Note: the PDK is modified. The flow below ran on ASAP7 with modified .lib files, in which the cells' delays, pin capacitances and power were randomly rescaled. The results are therefore not those of the original ASAP7. The other PDK files (.lef, .gds, wire RC) are unchanged.

## src/rtl/fetch_pkg.sv

```systemverilog
// Shared types and constants for the instruction fetch unit.
package fetch_pkg;

    localparam int unsigned XLEN = 32;

    localparam logic [XLEN-1:0] RESET_PC  = 32'hBFC00000;
    localparam logic [XLEN-1:0] INSTR_NOP = 32'h00000013;

    typedef struct packed {
        logic [XLEN-1:0] pc;
        logic [XLEN-1:0] pc_plus4;
    } fetch_tag_t;

    typedef struct packed {
        logic [XLEN-1:0] instr;
        logic [XLEN-1:0] pc;
        logic [XLEN-1:0] pc_plus4;
    } fetch_entry_t;

endpackage

```

## src/rtl/fetch_fifo.sv

```systemverilog
// Small synchronous FIFO with clear; storage is reset so an empty head reads 0.
module fetch_fifo #(
    parameter int unsigned WIDTH = 32,
    parameter int unsigned DEPTH = 2
) (
    input  logic                     clk,
    input  logic                     rst,
    input  logic                     push_i,
    input  logic [WIDTH-1:0]         data_i,
    input  logic                     pop_i,
    input  logic                     clear_i,
    output logic [WIDTH-1:0]         data_o,
    output logic                     full_o,
    output logic                     empty_o,
    output logic [$clog2(DEPTH):0]   count_o
);

    localparam int unsigned AW = $clog2(DEPTH);
    localparam int unsigned CW = AW + 1;

    logic [WIDTH-1:0] mem_q [DEPTH];
    logic [AW-1:0]    wr_q, wr_d;
    logic [AW-1:0]    rd_q, rd_d;
    logic [CW-1:0]    cnt_q, cnt_d;
    logic             do_push;
    logic             do_pop;

    assign full_o  = (cnt_q == CW'(DEPTH));
    assign empty_o = (cnt_q == '0);
    assign do_push = push_i && !full_o;
    assign do_pop  = pop_i && !empty_o;
    assign data_o  = mem_q[rd_q];
    assign count_o = cnt_q;

    always_comb begin
        wr_d  = wr_q;
        rd_d  = rd_q;
        cnt_d = cnt_q;
        if (clear_i) begin
            wr_d  = '0;
            rd_d  = '0;
            cnt_d = '0;
        end else begin
            if (do_push) wr_d = wr_q + AW'(1);
            if (do_pop)  rd_d = rd_q + AW'(1);
            cnt_d = cnt_q + CW'(do_push) - CW'(do_pop);
        end
    end

    always_ff @(posedge clk or posedge rst) begin
        if (rst) begin
            for (int i = 0; i < int'(DEPTH); i++) mem_q[i] <= '0;
            wr_q  <= '0;
            rd_q  <= '0;
            cnt_q <= '0;
        end else begin
            if (do_push && !clear_i) mem_q[wr_q] <= data_i;
            wr_q  <= wr_d;
            rd_q  <= rd_d;
            cnt_q <= cnt_d;
        end
    end

endmodule

```

## src/rtl/instr_fetch_unit.sv

```systemverilog
// Credit-limited in-order instruction fetch: tags each request with its PC,
// pairs responses with tags and queues them toward decode; redirects drop stale work.
module instr_fetch_unit
    import fetch_pkg::*;
#(
    parameter int unsigned DATA_WIDTH = 32,
    parameter int unsigned DEPTH      = 2
) (
    input  logic                  clk,
    input  logic                  rst,
    input  logic [DATA_WIDTH-1:0] PC_i,
    input  logic [DATA_WIDTH-1:0] PC_Plus4_i,
    input  logic                  flush_i,
    output logic                  imem_req_valid_o,
    output logic [DATA_WIDTH-1:0] imem_req_addr_o,
    input  logic                  imem_req_ready_i,
    input  logic                  imem_rsp_valid_i,
    input  logic [DATA_WIDTH-1:0] imem_rsp_data_i,
    output logic                  instr_valid_o,
    output logic [DATA_WIDTH-1:0] instr_o,
    output logic [DATA_WIDTH-1:0] instr_pc_o,
    output logic [DATA_WIDTH-1:0] instr_pc_plus4_o,
    input  logic                  instr_ready_i,
    output logic                  fetch_stall_o
);

    localparam int unsigned CW    = $clog2(DEPTH) + 1;
    localparam int unsigned TAG_W = $bits(fetch_tag_t);
    localparam int unsigned ENT_W = $bits(fetch_entry_t);

    fetch_tag_t   tag_in, tag_head;
    fetch_entry_t ent_in, ent_head;
    logic [CW-1:0] tag_cnt, out_cnt, used;
    logic [CW-1:0] drop_q, drop_d;
    logic tag_full, tag_empty, out_full, out_empty;
    logic req_fire, rsp_fire, discard, out_push, out_pop;

    // Tag FIFO holds both live and to-be-dropped requests, so it covers inflight + drop.
    assign used      = tag_cnt + out_cnt;
    assign req_fire  = imem_req_valid_o && imem_req_ready_i;
    assign rsp_fire  = imem_rsp_valid_i && !tag_empty;
    assign discard   = flush_i || (drop_q != '0);
    assign out_push  = rsp_fire && !discard && !out_full;
    assign out_pop   = instr_valid_o && instr_ready_i;

    assign imem_req_valid_o = !rst && !flush_i && (used < CW'(DEPTH)) && !tag_full;
    assign imem_req_addr_o  = PC_i;
    assign fetch_stall_o    = !rst && !flush_i && !req_fire;

    assign tag_in.pc       = XLEN'(PC_i);
    assign tag_in.pc_plus4 = XLEN'(PC_Plus4_i);
    assign ent_in.instr    = XLEN'(imem_rsp_data_i);
    assign ent_in.pc       = tag_head.pc;
    assign ent_in.pc_plus4 = tag_head.pc_plus4;

    // On redirect every tag still outstanding after this cycle's response must be dropped.
    always_comb begin
        drop_d = drop_q;
        if (flush_i) begin
            drop_d = tag_cnt - CW'(rsp_fire);
        end else if (rsp_fire && (drop_q != '0)) begin
            drop_d = drop_q - CW'(1);
        end
    end

    always_ff @(posedge clk or posedge rst) begin
        if (rst) drop_q <= '0;
        else     drop_q <= drop_d;
    end

    fetch_fifo #(.WIDTH(TAG_W), .DEPTH(DEPTH)) u_tag_fifo (
        .clk     (clk),
        .rst     (rst),
        .push_i  (req_fire),
        .data_i  (tag_in),
        .pop_i   (rsp_fire),
        .clear_i (1'b0),
        .data_o  (tag_head),
        .full_o  (tag_full),
        .empty_o (tag_empty),
        .count_o (tag_cnt)
    );

    fetch_fifo #(.WIDTH(ENT_W), .DEPTH(DEPTH)) u_out_fifo (
        .clk     (clk),
        .rst     (rst),
        .push_i  (out_push),
        .data_i  (ent_in),
        .pop_i   (out_pop),
        .clear_i (flush_i),
        .data_o  (ent_head),
        .full_o  (out_full),
        .empty_o (out_empty),
        .count_o (out_cnt)
    );

    assign instr_valid_o    = !out_empty;
    assign instr_o          = DATA_WIDTH'(ent_head.instr);
    assign instr_pc_o       = DATA_WIDTH'(ent_head.pc);
    assign instr_pc_plus4_o = DATA_WIDTH'(ent_head.pc_plus4);

    // A response with no outstanding tag is a memory protocol violation.
    rsp_has_tag: assert property (@(posedge clk) disable iff (rst)
        !(imem_rsp_valid_i && tag_empty));

endmodule

```

## config.mk

```make
export PLATFORM = asap7
export DESIGN_NAME = instr_fetch_unit
export DESIGN_NICKNAME = d
export VERILOG_FILES = /design/src/rtl/fetch_pkg.sv /design/src/rtl/fetch_fifo.sv /design/src/rtl/instr_fetch_unit.sv
export SDC_FILE = /design/constraint.sdc
export NUM_CORES = 1
export LEC_CHECK = 0
export BUFFER_PORTS_ARGS = -buffer_cell BUFx2_ASAP7_75t_R
export CORE_MARGIN = 1.2
export CORE_UTILIZATION = 60
export CORNER = TC
export DETAILED_ROUTE_END_ITERATION = 12
export PLACE_DENSITY_LB_ADDON = 0.2
export SYNTH_ARGS = -nofsm -noshare
export SYNTH_HDL_FRONTEND = slang
export SYNTH_SLANG_ARGS = --single-unit
export TC_NLDM_LIB_FILES = /design/modified/asap7sc7p5t_AO_RVT_TT_nldm_211120.lib /design/modified/asap7sc7p5t_INVBUF_RVT_TT_nldm_220122.lib /design/modified/asap7sc7p5t_OA_RVT_TT_nldm_211120.lib /design/modified/asap7sc7p5t_SIMPLE_RVT_TT_nldm_211120.lib /design/modified/asap7sc7p5t_SEQ_RVT_TT_nldm_220123.lib
```

## constraint.sdc

```tcl
# times in ps, capacitances in fF
create_clock -name clk -period 3020 [get_ports clk]
set_input_delay 453 -clock clk [delete_from_list [all_inputs] [get_ports clk]]
set_output_delay 453 -clock clk [all_outputs]
set_load 0.5 [all_outputs]
```

## asap7_excerpts/config.mk

```make
# Some lines of asap7/config.mk
# The design's config.mk overrides what is set with ?=.
export DONT_USE_CELLS          = *x1p*_ASAP7* *xp*_ASAP7*
export DONT_USE_CELLS          += SDF* ICG*
export PLACE_DENSITY ?= 0.60
export MIN_ROUTING_LAYER       ?= M2
export MIN_CLK_ROUTING_LAYER   ?= M4
export MAX_ROUTING_LAYER       ?= M7
```

## asap7_excerpts/tech.lef

```lef
# Some lines of asap7/lef/asap7_tech_1x_201209.lef
LAYER M1
  TYPE ROUTING ;
  DIRECTION VERTICAL ;
  PITCH 0.036 ;
  WIDTH 0.018 ;
END M1
LAYER M2
  TYPE ROUTING ;
  DIRECTION HORIZONTAL ;
  WIDTH 0.018 ;
  PITCH 0.045 0.036 ;
END M2
LAYER M3
  TYPE ROUTING ;
  DIRECTION VERTICAL ;
  PITCH 0.036 ;
  WIDTH 0.018 ;
END M3
LAYER M4
  TYPE ROUTING ;
  DIRECTION HORIZONTAL ;
  PITCH 0.048 ;
  WIDTH 0.024 ;
END M4
LAYER M5
  TYPE ROUTING ;
  DIRECTION VERTICAL ;
  PITCH 0.048 ;
  WIDTH 0.024 ;
END M5
LAYER M6
  TYPE ROUTING ;
  DIRECTION HORIZONTAL ;
  PITCH 0.064 ;
  WIDTH 0.032 ;
END M6
LAYER M7
  TYPE ROUTING ;
  DIRECTION VERTICAL ;
  PITCH 0.064 ;
  WIDTH 0.032 ;
  TYPE ROUTING ;
  DIRECTION VERTICAL ;
END M7
# Some lines of asap7/lef/asap7sc7p5t_28_R_1x_220121a.lef
SITE asap7sc7p5t
  CLASS CORE ;
  SIZE 0.054 BY 0.270 ;
END asap7sc7p5t
```

## asap7_excerpts/setRC.tcl

```tcl
# Some lines of asap7/setRC.tcl
# Resistance in kohm and capacitance in fF, per um of wire. Final timing uses extracted values instead.
set_layer_rc -layer M2 -resistance 4.62311E-02 -capacitance 1.84542E-01
set_layer_rc -layer M3 -resistance 3.63251E-02 -capacitance 1.53955E-01
set_layer_rc -layer M4 -resistance 2.03083E-02 -capacitance 1.89434E-01
set_layer_rc -layer M5 -resistance 1.93005E-02 -capacitance 1.71593E-01
set_layer_rc -layer M6 -resistance 1.18619E-02 -capacitance 1.76146E-01
set_layer_rc -layer M7 -resistance 1.25311E-02 -capacitance 1.47030E-01
set_wire_rc -signal -resistance 3.23151E-02 -capacitance 1.73323E-01
set_wire_rc -clock -resistance 5.13971E-02 -capacitance 1.44549E-01
```

## asap7_excerpts/modified/cells.lib

```liberty
/* modified .lib (not the original values) */
/* Excerpt of the modified library that the flow read. Cells: for some kinds of gate, the type with
   the most instances after synthesis (run 1). Some cells of the worst setup path after synthesis
   (run 1) are included. Delay tables are given for some arcs of that path, cut to the rows and
   columns near its slews and loads. Of an arc's conditions, only those that set its delay on the
   path are kept. The other tables are samples, cut to their first index points. All files have the
   units and conditions of the first. Other cells, attributes and tables are omitted. */
/* /design/modified/asap7sc7p5t_AO_RVT_TT_nldm_211120.lib (modified) */
library (asap7sc7p5t_AO_RVT_TT_nldm_211120) {
  delay_model : table_lookup;
  capacitive_load_unit (1,ff);
  leakage_power_unit : "1pW";
  time_unit : "1ps";
  voltage_unit : "1V";
  input_threshold_pct_fall : 50;
  input_threshold_pct_rise : 50;
  nom_voltage : 0.7;
  output_threshold_pct_fall : 50;
  output_threshold_pct_rise : 50;
  slew_lower_threshold_pct_fall : 10;
  slew_lower_threshold_pct_rise : 10;
  slew_upper_threshold_pct_fall : 90;
  slew_upper_threshold_pct_rise : 90;
  lu_table_template (delay_template_7x7_x1) {
    variable_1 : input_net_transition;
    variable_2 : total_output_net_capacitance;
  }
  cell (AO21x1_ASAP7_75t_R) {
    area : 0.08748;
    leakage_power () {
      value : 297.266;
    }
    pin (Y) {
      direction : output;
      function : "(A1 * A2) + (B)";
      max_capacitance : 46.08;
      timing () {
        related_pin : "A1";
        timing_sense : positive_unate;
        timing_type : combinational;
        cell_rise (delay_template_7x7_x1) {
          index_1 ("5, 10");
          index_2 ("0.72, 1.44");
          values ( \
            "18.0065, 21.5407", \
            "19.203, 22.7355" \
          );
        }
      }
    }
    pin (A1) {
      direction : input;
      capacitance : 0.633868;
    }
    pin (A2) {
      direction : input;
      capacitance : 0.649823;
    }
    pin (B) {
      direction : input;
      capacitance : 0.65064;
    }
  }
}
/* /design/modified/asap7sc7p5t_INVBUF_RVT_TT_nldm_220122.lib (modified) */
library (asap7sc7p5t_INVBUF_RVT_TT_nldm_211120) {
  lu_table_template (delay_template_7x7_x1) {
    variable_1 : input_net_transition;
    variable_2 : total_output_net_capacitance;
  }
  cell (BUFx2_ASAP7_75t_R) {
    area : 0.0729;
    leakage_power () {
      value : 316.508;
    }
    pin (Y) {
      direction : output;
      function : "A";
      max_capacitance : 92.16;
      timing () {
        related_pin : "A";
        timing_sense : positive_unate;
        timing_type : combinational;
        cell_fall (delay_template_7x7_x1) {
          index_1 ("10, 20");
          index_2 ("2.88, 5.76, 11.52");
          values ( \
            "24.1537, 29.6276, 39.6935", \
            "27.8919, 33.2961, 43.468" \
          );
        }
      }
    }
    pin (A) {
      direction : input;
      capacitance : 0.747991;
    }
  }
  cell (INVx1_ASAP7_75t_R) {
    area : 0.04374;
    leakage_power () {
      value : 69.0644;
    }
    pin (Y) {
      direction : output;
      function : "!A";
      max_capacitance : 46.08;
      timing () {
        related_pin : "A";
        timing_sense : negative_unate;
        timing_type : combinational;
        cell_rise (delay_template_7x7_x1) {
          index_1 ("10, 20");
          index_2 ("0.72, 1.44");
          values ( \
            "11.3962, 15.2168", \
            "15.1871, 20.0019" \
          );
        }
      }
    }
    pin (A) {
      direction : input;
      capacitance : 0.762511;
    }
  }
}
/* /design/modified/asap7sc7p5t_OA_RVT_TT_nldm_211120.lib (modified) */
library (asap7sc7p5t_OA_RVT_TT_nldm_211120) {
  lu_table_template (delay_template_7x7_x1) {
    variable_1 : input_net_transition;
    variable_2 : total_output_net_capacitance;
  }
  power_lut_template (power_template_7x7_x1) {
    variable_1 : input_transition_time;
    variable_2 : total_output_net_capacitance;
  }
  cell (OA211x2_ASAP7_75t_R) {
    area : 0.11664;
    pin (Y) {
      direction : output;
      function : "(A1 * B * C) + (A2 * B * C)";
      max_capacitance : 92.16;
      timing () {
        related_pin : "B";
        timing_sense : positive_unate;
        timing_type : combinational;
        when : "(A1 * A2 * C)";
        cell_fall (delay_template_7x7_x1) {
          index_1 ("20, 40, 80");
          index_2 ("1.44, 2.88, 5.76");
          values ( \
            "48.9657, 53.874, 61.7229", \
            "58.2279, 63.0713, 70.9823", \
            "75.2223, 80.2, 88.0779" \
          );
        }
      }
    }
    pin (A1) {
      direction : input;
      capacitance : 0.468568;
    }
    pin (A2) {
      direction : input;
      capacitance : 0.496232;
    }
    pin (B) {
      direction : input;
      capacitance : 0.37806;
    }
    pin (C) {
      direction : input;
      capacitance : 0.388276;
    }
  }
  cell (OA21x2_ASAP7_75t_R) {
    area : 0.10206;
    leakage_power () {
      value : 241.838;
    }
    pin (Y) {
      direction : output;
      function : "(A1 * B) + (A2 * B)";
      max_capacitance : 92.16;
      internal_power () {
        related_pin : "B";
        when : "(!A1 * A2)";
        rise_power (power_template_7x7_x1) {
          index_1 ("5, 10, 20");
          index_2 ("1.44, 2.88");
          values ( \
            "0.147604, 0.154736", \
            "0.144457, 0.151375", \
            "0.140901, 0.144103" \
          );
        }
      }
    }
    pin (A1) {
      direction : input;
      capacitance : 0.532497;
    }
    pin (A2) {
      direction : input;
      capacitance : 0.561495;
    }
    pin (B) {
      direction : input;
      capacitance : 0.549748;
    }
  }
}
/* /design/modified/asap7sc7p5t_SIMPLE_RVT_TT_nldm_211120.lib (modified) */
library (asap7sc7p5t_SIMPLE_RVT_TT_nldm_211120) {
  lu_table_template (delay_template_7x7_x1) {
    variable_1 : input_net_transition;
    variable_2 : total_output_net_capacitance;
  }
  power_lut_template (power_template_7x7_x1) {
    variable_1 : input_transition_time;
    variable_2 : total_output_net_capacitance;
  }
  cell (AND4x1_ASAP7_75t_R) {
    area : 0.10206;
    leakage_power () {
      value : 112.396;
    }
    pin (Y) {
      direction : output;
      function : "(A * B * C * D)";
      max_capacitance : 46.08;
      timing () {
        related_pin : "A";
        timing_sense : positive_unate;
        timing_type : combinational;
        cell_rise (delay_template_7x7_x1) {
          index_1 ("5, 10, 20");
          index_2 ("0.72, 1.44");
          values ( \
            "26.6804, 30.8593", \
            "27.8239, 32.0386", \
            "30.4712, 34.6457" \
          );
        }
      }
    }
    pin (A) {
      direction : input;
      capacitance : 0.838414;
    }
    pin (B) {
      direction : input;
      capacitance : 0.779055;
    }
    pin (C) {
      direction : input;
      capacitance : 0.774519;
    }
    pin (D) {
      direction : input;
      capacitance : 0.800568;
    }
  }
  cell (NAND2x1_ASAP7_75t_R) {
    area : 0.08748;
    leakage_power () {
      value : 169.698;
    }
    pin (Y) {
      direction : output;
      function : "(!A) + (!B)";
      max_capacitance : 46.08;
      timing () {
        related_pin : "A";
        timing_sense : negative_unate;
        timing_type : combinational;
        cell_rise (delay_template_7x7_x1) {
          index_1 ("5, 10");
          index_2 ("0.72, 1.44, 2.88");
          values ( \
            "16.0845, 20.679, 29.6403", \
            "18.7434, 23.4887, 32.4201" \
          );
        }
      }
      internal_power () {
        related_pin : "B";
        rise_power (power_template_7x7_x1) {
          index_1 ("5, 10, 20");
          index_2 ("0.72, 1.44, 2.88");
          values ( \
            "0.114398, 0.118949, 0.122634", \
            "0.109898, 0.113463, 0.117587", \
            "0.105445, 0.108158, 0.112268" \
          );
        }
      }
    }
    pin (A) {
      direction : input;
      capacitance : 0.940674;
    }
    pin (B) {
      direction : input;
      capacitance : 0.940814;
    }
  }
  cell (NOR2x1_ASAP7_75t_R) {
    area : 0.08748;
    leakage_power () {
      value : 116.529;
    }
    pin (Y) {
      direction : output;
      function : "(!A * !B)";
      max_capacitance : 46.08;
      timing () {
        related_pin : "A";
        timing_sense : negative_unate;
        timing_type : combinational;
        cell_fall (delay_template_7x7_x1) {
          index_1 ("5, 10");
          index_2 ("1.44, 2.88, 5.76");
          values ( \
            "19.9837, 28.4181, 45.1523", \
            "22.9203, 31.3556, 48.2185" \
          );
        }
      }
    }
    pin (A) {
      direction : input;
      capacitance : 1.0314;
    }
    pin (B) {
      direction : input;
      capacitance : 1.0477;
    }
  }
  cell (OR3x1_ASAP7_75t_R) {
    area : 0.08748;
    leakage_power () {
      value : 126.447;
    }
    pin (Y) {
      direction : output;
      function : "(A) + (B) + (C)";
      max_capacitance : 46.08;
      timing () {
        related_pin : "C";
        timing_sense : positive_unate;
        timing_type : combinational;
        cell_fall (delay_template_7x7_x1) {
          index_1 ("20, 40, 80");
          index_2 ("0.72, 1.44, 2.88");
          values ( \
            "33.3439, 37.1871, 43.5275", \
            "37.2899, 41.171, 47.5553", \
            "42.9402, 46.9862, 53.5921" \
          );
        }
      }
    }
    pin (A) {
      direction : input;
      capacitance : 0.544188;
    }
    pin (B) {
      direction : input;
      capacitance : 0.508817;
    }
    pin (C) {
      direction : input;
      capacitance : 0.50908;
    }
  }
  cell (TIEHIx1_ASAP7_75t_R) {
    area : 0.04374;
    leakage_power () {
      value : 1.5783;
    }
    pin (H) {
      direction : output;
      function : "1";
    }
  }
  cell (XNOR2x2_ASAP7_75t_R) {
    area : 0.16038;
    leakage_power () {
      value : 442.324;
    }
    pin (Y) {
      direction : output;
      function : "(A * B) + (!A * !B)";
      max_capacitance : 92.16;
      timing () {
        related_pin : "A";
        timing_sense : positive_unate;
        timing_type : combinational;
        when : "B";
        cell_rise (delay_template_7x7_x1) {
          index_1 ("5, 10, 20");
          index_2 ("1.44, 2.88, 5.76");
          values ( \
            "29.0473, 33.9495, 42.368", \
            "30.5789, 35.4804, 43.9006", \
            "33.5609, 38.4462, 46.8351" \
          );
        }
      }
    }
    pin (A) {
      direction : input;
      capacitance : 1.13801;
    }
    pin (B) {
      direction : input;
      capacitance : 1.10021;
    }
  }
}
/* /design/modified/asap7sc7p5t_SEQ_RVT_TT_nldm_220123.lib (modified) */
library (asap7sc7p5t_SEQ_RVT_TT_nldm_220123) {
  lu_table_template (delay_template_7x7) {
    variable_1 : input_net_transition;
    variable_2 : total_output_net_capacitance;
  }
  power_lut_template (passive_power_template_7x1) {
    variable_1 : input_transition_time;
  }
  cell (DFFASRHQNx1_ASAP7_75t_R) {
    area : 0.37908;
    leakage_power () {
      value : 378.007;
    }
    pin (QN) {
      direction : output;
      function : "IQN";
      max_capacitance : 46.08;
      timing () {
        related_pin : "CLK";
        timing_sense : non_unate;
        timing_type : rising_edge;
        cell_rise (delay_template_7x7) {
          index_1 ("5, 10, 20");
          index_2 ("0.72, 1.44, 2.88");
          values ( \
            "54.3632, 59.861, 68.9017", \
            "56.1913, 61.6873, 70.7342", \
            "59.7481, 65.2624, 74.2995" \
          );
        }
      }
    }
    pin (CLK) {
      direction : input;
      capacitance : 0.634172;
      internal_power () {
        when : "(!D * !RESETN * !SETN * !QN)";
        rise_power (passive_power_template_7x1) {
          index_1 ("5, 10, 20");
          values ( \
            "0.269684, 0.266749, 0.26182" \
          );
        }
      }
    }
    pin (D) {
      direction : input;
      capacitance : 0.7695;
    }
    pin (RESETN) {
      direction : input;
      capacitance : 1.01351;
    }
    pin (SETN) {
      direction : input;
      capacitance : 1.47885;
    }
    ff (IQN,IQNN) {
      clear : "!SETN";
      clocked_on : "CLK";
      next_state : "!D";
      preset : "!RESETN";
    }
  }
}
```

Results with the modified .lib:
**Cells and area after synthesis (run 1), for the excerpt's cell types**

Cells by type:

| cell type | count | total area (µm²) |
|---|---|---|
| OA21x2 | 420 | 42.865 |
| NAND2x1 | 419 | 36.654 |
| DFFASRHQNx1 | 330 | 125.096 |
| INVx1 | 171 | 7.480 |
| BUFx2 | 123 | 8.967 |
| AO21x1 | 69 | 6.036 |
| AND4x1 | 64 | 6.532 |
| OR3x1 | 8 | 0.700 |
| NOR2x1 | 5 | 0.437 |
| XNOR2x2 | 2 | 0.321 |
| OA211x2 | 2 | 0.233 |
| TIEHIx1 | 1 | 0.044 |
| other types (16) | 68 | 7.363 |
| total | 1,682 | 242.728 |

**Worst setup path after synthesis (run 1), arc by arc**

Ideal clock, no wire load.

- Path kind: in2out
- Arrival at the input port: 453.0 ps

Arcs:

| cell type | arc | transitions | input slew (ps) | fanout | load capacitance (fF) | arc delay (ps) | output arrival (ps) |
|---|---|---|---|---|---|---|---|
| NOR2x1 | A -> Y | rise -> fall | 0.0 | 4 | 2.44 | 22.9 | 475.9 |
| OA211x2 | B -> Y | fall -> fall | 37.9 | 1 | 0.75 | 54.9 | 530.8 |
| BUFx2 | A -> Y | fall -> fall | 16.1 | 5 | 4.60 | 29.7 | 560.5 |
| OR3x1 | C -> Y | fall -> fall | 20.8 | 1 | 0.76 | 33.7 | 594.2 |
| INVx1 | A -> Y | fall -> rise | 13.2 | 1 | 0.50 | 11.3 | 605.6 |

- Arrival time: 605.6 ps
- Data required time: 2,567.0 ps
- Slack: 1,961.4 ps

Results with the modified .lib:
==> qor.csv, run 1 <==
metric;value;unit
Mean Syn Cell Area;0.144;um^2
antenna-violating nets left;0;
grt total ovfl;0;
Tot Pwr;491;uW
Least-Margin Pin Slew;241;ps
DP Area;268;um^2
Seq cells post-synth;330;
Slew headroom;0.247;
DR WL/cell;2.03;um
vias in the first global route;14929;
P_sw;181;uW
Final Hold Viols;0;
kind of critical path;in -> out;
Syn. warnings;1;
die outline width;22.5;um
share of layout cells above drive strength 1;0.347;
row count;73;
gr usage total;0.112;
clk sinks;330;
worst-path cell with the longest stage delay;OA211x2;
Worst Hold Path EP;u_out_fifo.mem_q[57]$_DFFE_PP0P_;
Setup crit end kind;output pin;
min cycle time layout;1132;ps
synth cell count leaders;420 x OA21x2, 419 x NAND2x1, 330 x DFFASRHQNx1;
CTS clk-pin slew, worst paths;19;ps
Initial DRC Count;360;
worst hold stages;2;
Final setup violation count;0;
WP data arrival;679;ps
TritonCTS Buffers;36;
global-route wire length before repair;7560;um
Post-synth top flop;DFFASRHQNx1;
P_leak;0.333;uW
cell area power density;1770;nW/um^2
DIE AREA;507;um^2
status;finished, final reports clean;
PortBufs;232;
DRC Markers;0;
Longest Clk Path Bufs;3;
count leader, synth;OA21x2;
Final HPWL DP;3030;um
Layout Cells excl Fill;2313;
Synth area leaders;DFFASRHQNx1 52%, OA21x2 18%, NAND2x1 15%;
cell accounting for the most synthesized area;DFFASRHQNx1;
Vias/cell;7.02;
TritonRoute pass-1 iters;4;
Sequential Power Share;0.458;
final worst-path cycle share;0.375;
RSZ-0062 raised after global routing;false;
DR vias;16230;
H-tree Lvls;2;
synth unique cells;28;
count of nets after finishing;2249;
CP Launch Type;input port;
Worst Reg-to-Reg Cells;6;
Starting Density;0.615;
asr flop ratio synth;1.00;
hold buffers post-CTS;0;
setup TNS;0;ps
Critical Path RT;2567;ps
Max Clock Skew;9.72;ps
clk root buf;BUFx4;
Clk Latency, worst-skew pair;113;ps
Max Cap Viol;0;
Yosys top cell area share;0.515;
Die H;22.5;um
hold wc startpoint;u_out_fifo.mem_q[57]$_DFFE_PP0P_;
CP max FO;9;
Hold Path Class;reg -> reg;
final slew viol count;0;
area growth from synthesis to layout;14.3;%
Comb pwr share;0.365;
pin count of the biggest net entering global routing;175;
core area;395;um^2
final RePlAce weighted congestion;0.571;
Placed Cells incl. Taps;2253;
final wirelength;4690;um
r2r endpoint;u_out_fifo.mem_q[153]$_DFFE_PP0P_;
CP dominant cell by count;BUFx2;
crit-path max cell delay;75;ps
worst r2r src;u_tag_fifo.count_o[0]$_DFF_PP0_;
num ports;233;
gate count of the mapped netlist;1682;
Peak supply drop;0.000569;V
hold_ws;80.5;ps
final instance area;277;um^2
Post-CTS Setup Bufs;0;
Clock power frac;0.177;
r2r setup slk;2457;ps
internal power;310;uW
CTS tree;done;
diode count;0;
Post-CTS Resized;0;
synthesized area;243;um^2
Fill cells;2039;
Max Fclk;883;MHz
switching part of the total power;0.369;
sequential element share of the synthesized area;0.515;
worst-path cell chain;BUFx2, NOR2x1, OA211x2, OR3x1, INVx1, BUFx2;
worst max-delay path, delay by kind of cell:
kind	cells	cell delay (ps)
AO/OA/AOI/OAI	1	75
buffers and inverters	3	63
AND/OR/NAND/NOR	2	87
placed cells by master (no fill, tap or decap), types with 2 or more instances in the layout:
master,Yosys,final
OA211x2,2,2
OAI21x1,4,4
BUFx2,123,243
AO21x1,69,69
DFFASRHQNx1,330,330
BUFx4,0,5
INVx1,171,169
OA21x2,420,420
AND2x2,9,9
AND4x1,64,64
BUFx3,21,14
AND3x1,8,8
BUFx10,0,2
TIEHIx1,1,330
XNOR2x2,2,2
INVx3,0,3
XOR2x2,2,2
AOI21x1,3,3
OR3x1,8,8
BUFx24,0,2
BUFx6f,12,4
NOR2x1,5,5
NAND2x1,419,419
BUFx8,0,40
cell type report:
| cell class | instances | area (um^2) | area share |
|---|---|---|---|
| Timing Repair Buffer | 254 | 20.0 | 0.0721 |
| Clock inverter | 2 | 0.146 | 0.000526 |
| Tie cell | 330 | 14.4 | 0.0520 |
| Tap cell | 146 | 4.26 | 0.0153 |
| Clock buffer | 56 | 8.31 | 0.0300 |
| Multi-Input combinational cell | 1024 | 97.6 | 0.352 |
| Sequential cell | 330 | 125 | 0.451 |
| Inverter | 171 | 7.55 | 0.0272 |
cells by family (layout without fill, tap and decap cells):
| group | count (synthesis) | in the layout | synth area share |
|---|---|---|---|
| AO/OA/AOI/OAI | 501 | 501 | 0.208 |
| XOR/XNOR | 4 | 4 | 0.00264 |
| buffers and inverters | 327 | 483 | 0.0825 |
| flip-flops | 330 | 330 | 0.515 |
| other | 1 | 330 | 0.000180 |
| AND/OR/NAND/NOR | 519 | 519 | 0.192 |
metal layers:
| layer | vias to the layer above | global-route usage | share of wire | routed length [um] |
|---|---|---|---|---|
| M1 | 5997 | - | - | - |
| M6 | 0 | 0 | 0 | 0 |
| M5 | 0 | 0.0312 | 0.038 | 178 |
| M7 | - | 0 | 0 | 0 |
| M3 | 1138 | 0.225 | 0.49 | 2310 |
| M4 | 175 | 0.0299 | 0.12 | 572 |
| M2 | 8920 | 0.263 | 0.35 | 1630 |
power by group through the flow:
stage          Sequential, uW  Clock (uW)  Combinational (uW)
6_report                  225        86.8                 179
5_1_grt                   228        91.9                 190
4_1_cts                   225        87.7                 180
3_5_place_dp              228           0                 179
3_3_place_gp              227           0                 177
2_1_floorplan             228           0                 152
worst max-delay path by stage:
stage / from / endpoint / slack, ps / depth (start not counted)
3_3_place_gp: flush_i / fetch_stall_o / 1895 / 6
2_1_floorplan: rst / drop_q[0]$_DFFE_PP0P_ / 913 / 1
3_5_place_dp: flush_i / fetch_stall_o / 1893 / 6
5_1_grt: flush_i / fetch_stall_o / 1882 / 6
4_1_cts: flush_i / fetch_stall_o / 1891 / 6
6_report: flush_i / fetch_stall_o / 1888 / 6
metrics by stage:
step                       util  worst slack, ps
after floorplan               -              913
final                     0.702             1888
after CTS                 0.700             1891
after global routing      0.702             1882
after global placement    0.679             1895
after detailed placement  0.679             1893
registers in the layout, summed over array words and instances (netlist names):
register,flops
u_out_fifo.mem_q,192
u_tag_fifo.mem_q,128
u_tag_fifo.count_o,2
u_tag_fifo.rd_q,1
u_tag_fifo.wr_q,1
u_out_fifo.wr_q,1
u_out_fifo.rd_q,1
u_out_fifo.count_o,2
drop_q,2
(Power assumes the default switching activity.)
==> inputs of run 2 (changes only) <==
- CORE_UTILIZATION: 60 -> 53
- clock period: 3020 -> 930 ps (I/O delays scaled with it)
Results with the modified .lib:
==> run 2 against run 1 <==
Sequential cell count is the same. Global-route usage shrank 1.2 points. Via count shrank 1.1%. Sequential power grew to 3.2 times the previous value. Clock power grew to 3.2 times the previous value. Setup slack lost 1600 ps. Clock-buffer cell count shrank 29.
==> qor.csv, run 2 (same netlist as run 1, synthesis figures left out) <==
metric;value;unit;change
Final HPWL DP;3020;um;-0.28%
CP max FO;146;;+137
biggest regs;u_out_fifo.mem_q x192, u_tag_fifo.mem_q x128;;
hold buffers post-CTS;0;;unchanged
Final WS setup;336;ps;-1552 ps
final worst-path cycle share;0.639;;
status;finished, final reports clean;;
DRC Markers;0;;unchanged
pre-CTS WS;341;ps;-1552 ps
pin count of the biggest net entering global routing;147;;-16%
global-route wire length before repair;7520;um;-0.50%
share of layout cells above drive strength 1;0.337;;-0.0107
kind of critical path;reg -> out;;
clk root buf;BUFx8;;
die outline width;23.8;um;+5.7%
Clk Latency, worst-skew pair;102;ps;-11 ps
gr usage total;0.100;;-0.0116
area growth from synthesis to layout;13.5;%;
hold_ws;61.0;ps;-19.5 ps
H-tree Lvls;1;;-1
final slew viol count;0;;unchanged
Routed M2 length;1820;um;+12%
Die H;23.8;um;+5.7%
Least-Margin Pin Slew;292;ps;+51.2 ps
Peak supply drop;0.00263;V;+360%
M2 Usage GRT;0.250;;-0.0131
Post-CTS Resized;0;;unchanged
CP Launch Type;flop;;
highest-count cells in the layout ignoring fill and taps;420 x OA21x2, 419 x NAND2x1, 330 x DFFASRHQNx1, 330 x TIEHIx1, 233 x BUFx2;;
Longest Clk Path Bufs;3;;unchanged
TritonCTS Buffers;17;;-53%
Final Hold Viols;0;;unchanged
antenna-violating nets left;0;;unchanged
cell area power density;5760;nW/um^2;+230%
DIE AREA;566;um^2;+12%
min cycle time layout;594;ps;
area of the multi-input gates;97.6;um^2;unchanged
routed wl M4;503;um;-12%
P_leak;0.327;uW;-1.7%
RSZ-0062 raised after global routing;false;;
most common cell after layout, fill and taps aside;OA21x2;;
DR vias;16059;;-1.1%
count of nets after finishing;2225;;-1.1%
Max Clock Skew;13.9;ps;+4.13 ps
final RePlAce weighted congestion;0.541;;-5.3%
Vias/cell;7.02;;about the same
CTS tree;done;;
Top reg by flops;u_out_fifo.mem_q;;
Max Cap Viol;0;;unchanged
Max Fclk;1680;MHz;
WP data arrival;454;ps;-225 ps
wire length on M3;2280;um;-1.3%
core area;449;um^2;+14%
clk sinks;330;;unchanged
Initial DRC Count;315;;-13%
DR WL/cell;2.09;um;+3.1%
Slew headroom;0.0870;;-0.160
Critical Path RT;791;ps;-1777 ps
PortBufs;232;;unchanged
num ports;233;;unchanged
final wirelength;4780;um;+2.0%
gr busiest metal;M2;;
vias in the first global route;14407;;-3.5%
M4 Resource Use GR;0.0204;;-0.00955
M3 Usage GRT;0.199;;-0.0261
row count;78;;+6.8%
Setup crit end kind;output pin;;
max FFs per register;192;;unchanged
Fill cells;2429;;+19%
Reg area;125;um^2;unchanged
Final setup violation count;0;;unchanged
Post-CTS Setup Bufs;0;;unchanged
Starting Density;0.540;;-0.0744
CTS clk-pin slew, worst paths;23;ps;+5 ps
TritonRoute pass-1 iters;4;;unchanged
diode count;0;;unchanged
grt total ovfl;0;;unchanged
setup TNS;0;ps;unchanged
Hold Path Class;in -> async;;
run 2: stage by stage:
stage / cells / instance area (um^2) / utilization / power (uW)
floorplan: 2011 / 257 / - / 1220
global placement: 2260 / 268 / 0.597 / 1310
detailed placement: 2260 / 268 / 0.597 / 1320
CTS: 2288 / 276 / 0.613 / 1590
global route: 2288 / 276 / 0.613 / 1650
finish: 2288 / 276 / 0.613 / 1590
run 2: routing by layer:
layer  vias to the layer above  share of wire
M2                        9006           0.38
M3                         943           0.48
M7                           -              0
M4                         167           0.11
M1                        5938              -
M5                           3          0.037
M6                           2        0.00021
run 2: final timing paths:
check / start / to / slack, ps / cells past startpoint
max in group asynchronous: rst / u_out_fifo.mem_q[87]$_DFFE_PP0P_ / 618 / 3
max reg2reg: u_tag_fifo.count_o[0]$_DFF_PP0_ / u_tag_fifo.mem_q[46]$_DFFE_PP0P_ / 366 / 5
min in group clk: PC_Plus4_i[14] / u_tag_fifo.mem_q[78]$_DFFE_PP0P_ / 63 / 2
min reg2reg: u_out_fifo.mem_q[44]$_DFFE_PP0P_ / u_out_fifo.mem_q[44]$_DFFE_PP0P_ / 80 / 2
min: rst / u_tag_fifo.count_o[0]$_DFF_PP0_ / 61 / 2
max: u_out_fifo.rd_q$_DFFE_PP0P_ / instr_o[19] / 336 / 4
run 2: cell type report:
class	count	share of cell area
clock inverters	1	0.00148
multi-input cells	1024	0.354
tie cells	330	0.0524
clock buffers	27	0.0249
inverters	171	0.0278
well taps	156	0.0165
repair buffers	249	0.0689
flip-flops and latches	330	0.454
run 2: report_power, final:
part	total [uW]	switching [uW]	internal, uW
Clock	278	181	97.4
Sequential	730	117	613
Combinational	578	290	288
run 2: critical path, cell delays in order (launching register included):
cell and delay [ps]:
DFFASRHQNx1 76, BUFx10 51, NAND2x1 79, OA21x2 44
BUFx2 23
==> inputs of run 3 (changes only) <==
- CORE_UTILIZATION: 53 -> 59
- clock period: 930 -> 600 ps (I/O delays scaled with it)
Results with the modified .lib:
==> run 3 against run 2 <==
Clock power grew 60%. Utilization grew 9.0 points. Die area shrank 9.2%. Final cell count grew 4.7%. Clock skew shrank 4.8 ps. Sequential power grew 55%. The run now ends with max-slew violations unresolved. Via count grew 2.9%. Setup slack lost 300 ps. Critical path depth is the same. Hold slack lost 52 ps. Clock-buffer cell count grew 30.
==> qor.csv, run 3 (same netlist as run 1, synthesis figures left out) <==
metric;value;unit;change
DIE AREA;515;um^2;-9.2%
RSZ-0062 raised after global routing;false;;
gr usage total;0.113;;+0.0128
hold wc startpoint;PC_i[15];;
CTS clk-pin slew, worst paths;20;ps;-3 ps
TritonCTS Buffers;36;;+19
Longest Clk Path Bufs;3;;unchanged
PortBufs;232;;unchanged
Clk Latency, worst-skew pair;112;ps;+10 ps
highest-count cells in the layout ignoring fill and taps;420 x OA21x2, 419 x NAND2x1, 330 x DFFASRHQNx1, 330 x TIEHIx1, 318 x BUFx2;;
final slew viol count;68;;+68
Top reg by flops;u_out_fifo.mem_q;;
area growth from synthesis to layout;16.9;%;
count of nets after finishing;2327;;+4.6%
Initial DRC Count;378;;+20%
core area;404;um^2;-10%
Sequential Power Share;0.452;;-0.008
min cycle time layout;561;ps;
Setup crit end kind;output pin;;
internal power;1570;uW;+57%
antenna-violating nets left;0;;unchanged
CP max FO;104;;-29%
pin count of the biggest net entering global routing;129;;-12%
Slew headroom;-0.0939;;-0.181
worst r2r src;u_out_fifo.count_o[0]$_DFF_PP0_;;
Post-CTS Setup Bufs;0;;unchanged
die outline width;22.7;um;-4.7%
clk sinks;330;;unchanged
biggest regs;u_out_fifo.mem_q x192, u_tag_fifo.mem_q x128;;
row count;74;;-5.1%
global-route wire length before repair;7680;um;+2.0%
Clock power frac;0.178;;+0.002
grt total ovfl;0;;unchanged
DR vias;16532;;+2.9%
Final WS setup;38.9;ps;-297 ps
vias in the first global route;15133;;+5.0%
Hold Path Class;in -> reg;;
max FFs per register;192;;unchanged
DR WL/cell;2.01;um;-3.7%
pre-CTS WS;98.7;ps;-242 ps
violated checks;max-slew violations;;
r2r endpoint;u_tag_fifo.mem_q[56]$_DFFE_PP0P_;;
final wirelength;4820;um;+0.82%
most common cell after layout, fill and taps aside;OA21x2;;
Die H;22.7;um;-4.7%
share of layout cells above drive strength 1;0.371;;+0.0339
diode count;0;;unchanged
status;finished, violations left;;
Worst Hold Path EP;u_tag_fifo.mem_q[47]$_DFFE_PP0P_;;
Max Fclk;1780;MHz;
P_leak;0.348;uW;+6.4%
r2r setup slk;87;ps;-279 ps
TritonRoute pass-1 iters;4;;unchanged
Final Util;0.703;;+0.0896
H-tree Lvls;2;;+1
Final setup violation count;0;;unchanged
Post-CTS Resized;0;;unchanged
Peak supply drop;0.00436;V;+66%
Critical Path RT;510;ps;-280 ps
P_sw;927;uW;+58%
setup TNS;0;ps;unchanged
kind of critical path;reg -> out;;
Max Cap Viol;0;;unchanged
Starting Density;0.602;;+0.0612
final RePlAce weighted congestion;0.552;;+2.0%
Vias/cell;6.90;;-1.7%
CP Launch Type;flop;;
Final HPWL DP;3100;um;+2.8%
clk root buf;BUFx4;;
switching part of the total power;0.371;;+0.000547
CTS tree;done;;
Comb pwr share;0.370;;+0.006
num ports;233;;unchanged
cell area power density;8800;nW/um^2;+53%
Worst Reg-to-Reg Cells;6;;+1
Max Clock Skew;9.08;ps;-4.77 ps
Final Hold Viols;0;;unchanged
worst hold stages;2;;
Least-Margin Pin Slew;350;ps;+57.9 ps
DRC Markers;0;;unchanged
WP data arrival;471;ps;+17 ps
final worst-path cycle share;0.935;;
==> run 3: cell types whose count changed in the layout (fill, tap and decap cells not counted), moves of 2 or more <==
cell / before / now
BUFx4: 0 / 5
BUFx8: 9 / 38
BUFx6f: 4 / 13
BUFx2: 233 / 318
BUFx16f: 15 / 0
INVx3: 1 / 3
==> run 3: metal layers <==
layer / track usage / wire [um] / up-vias
M3: 0.226 / 2390 / 1090
M5: 0.0298 / 165 / 0
M2: 0.268 / 1690 / 9106
M7: 0 / 0 / -
M6: 0 / 0 / 0
M4: 0.0326 / 569 / 181
M1: - / - / 6155
==> run 3: final cells by class <==
| type | count | area (um^2) |
|---|---|---|
| clock buffer | 57 | 8.44 |
| tap | 148 | 4.32 |
| timing repair buffer | 332 | 25.9 |
| multi-input combinational | 1024 | 97.6 |
| inverter | 171 | 7.68 |
| fill | 2099 | 120 |
| tie | 330 | 14.4 |
| clock inverter | 3 | 0.233 |
| sequential | 330 | 125 |
==> run 3: repair_timing <==
| item | in CTS | in global routing |
|---|---|---|
| endpoints found under the setup margin | 0 | 0 |
| endpoints found under the hold margin | 0 | 143 |
| hold buffers | 0 | 74 |
==> run 3: worst max path at each step <==
stage                                               start                           endpoint  slack (ps)
final                         u_out_fifo.rd_q$_DFFE_PP0P_                     instr_pc_o[26]          39
after global routing          u_out_fifo.rd_q$_DFFE_PP0P_                     instr_pc_o[26]          36
after CTS                 u_out_fifo.count_o[0]$_DFF_PP0_                      fetch_stall_o          58
after detailed placement                 imem_rsp_valid_i  u_out_fifo.mem_q[142]$_DFFE_PP0P_          99
after global placement                   imem_rsp_valid_i  u_out_fifo.mem_q[145]$_DFFE_PP0P_         106
after floorplan                                       rst              drop_q[0]$_DFFE_PP0P_         107
==> run 3: worst max-delay path, cell delays in order, from the launching register on <==
cell	delay [ps]
DFFASRHQNx1	102
BUFx10	59
NAND2x1	69
OA21x2	42
BUFx2	22
==> run 3: power groups by stage <==
stage / logic [uW] / registers (uW) / clock network, uW
final: 924 / 1130 / 445
after detailed placement: 914 / 1140 / 0
after global placement: 900 / 1140 / 0
after CTS: 919 / 1130 / 449
after floorplan: 766 / 1130 / 0
after global routing: 981 / 1140 / 471
==> run 3: per-stage QoR <==
| step | power [uW] | area [um^2] | std cells | hold slack (ps) |
|---|---|---|---|---|
| after floorplan | 1900 | 257 | 2011 | 78.6 |
| after global placement | 2040 | 269 | 2260 | 80.3 |
| after detailed placement | 2060 | 269 | 2260 | 80.7 |
| after CTS | 2500 | 278 | 2320 | 0.172 |
| after global routing | 2590 | 284 | 2395 | 0.00874 |
| final | 2500 | 284 | 2395 | 8.92 |
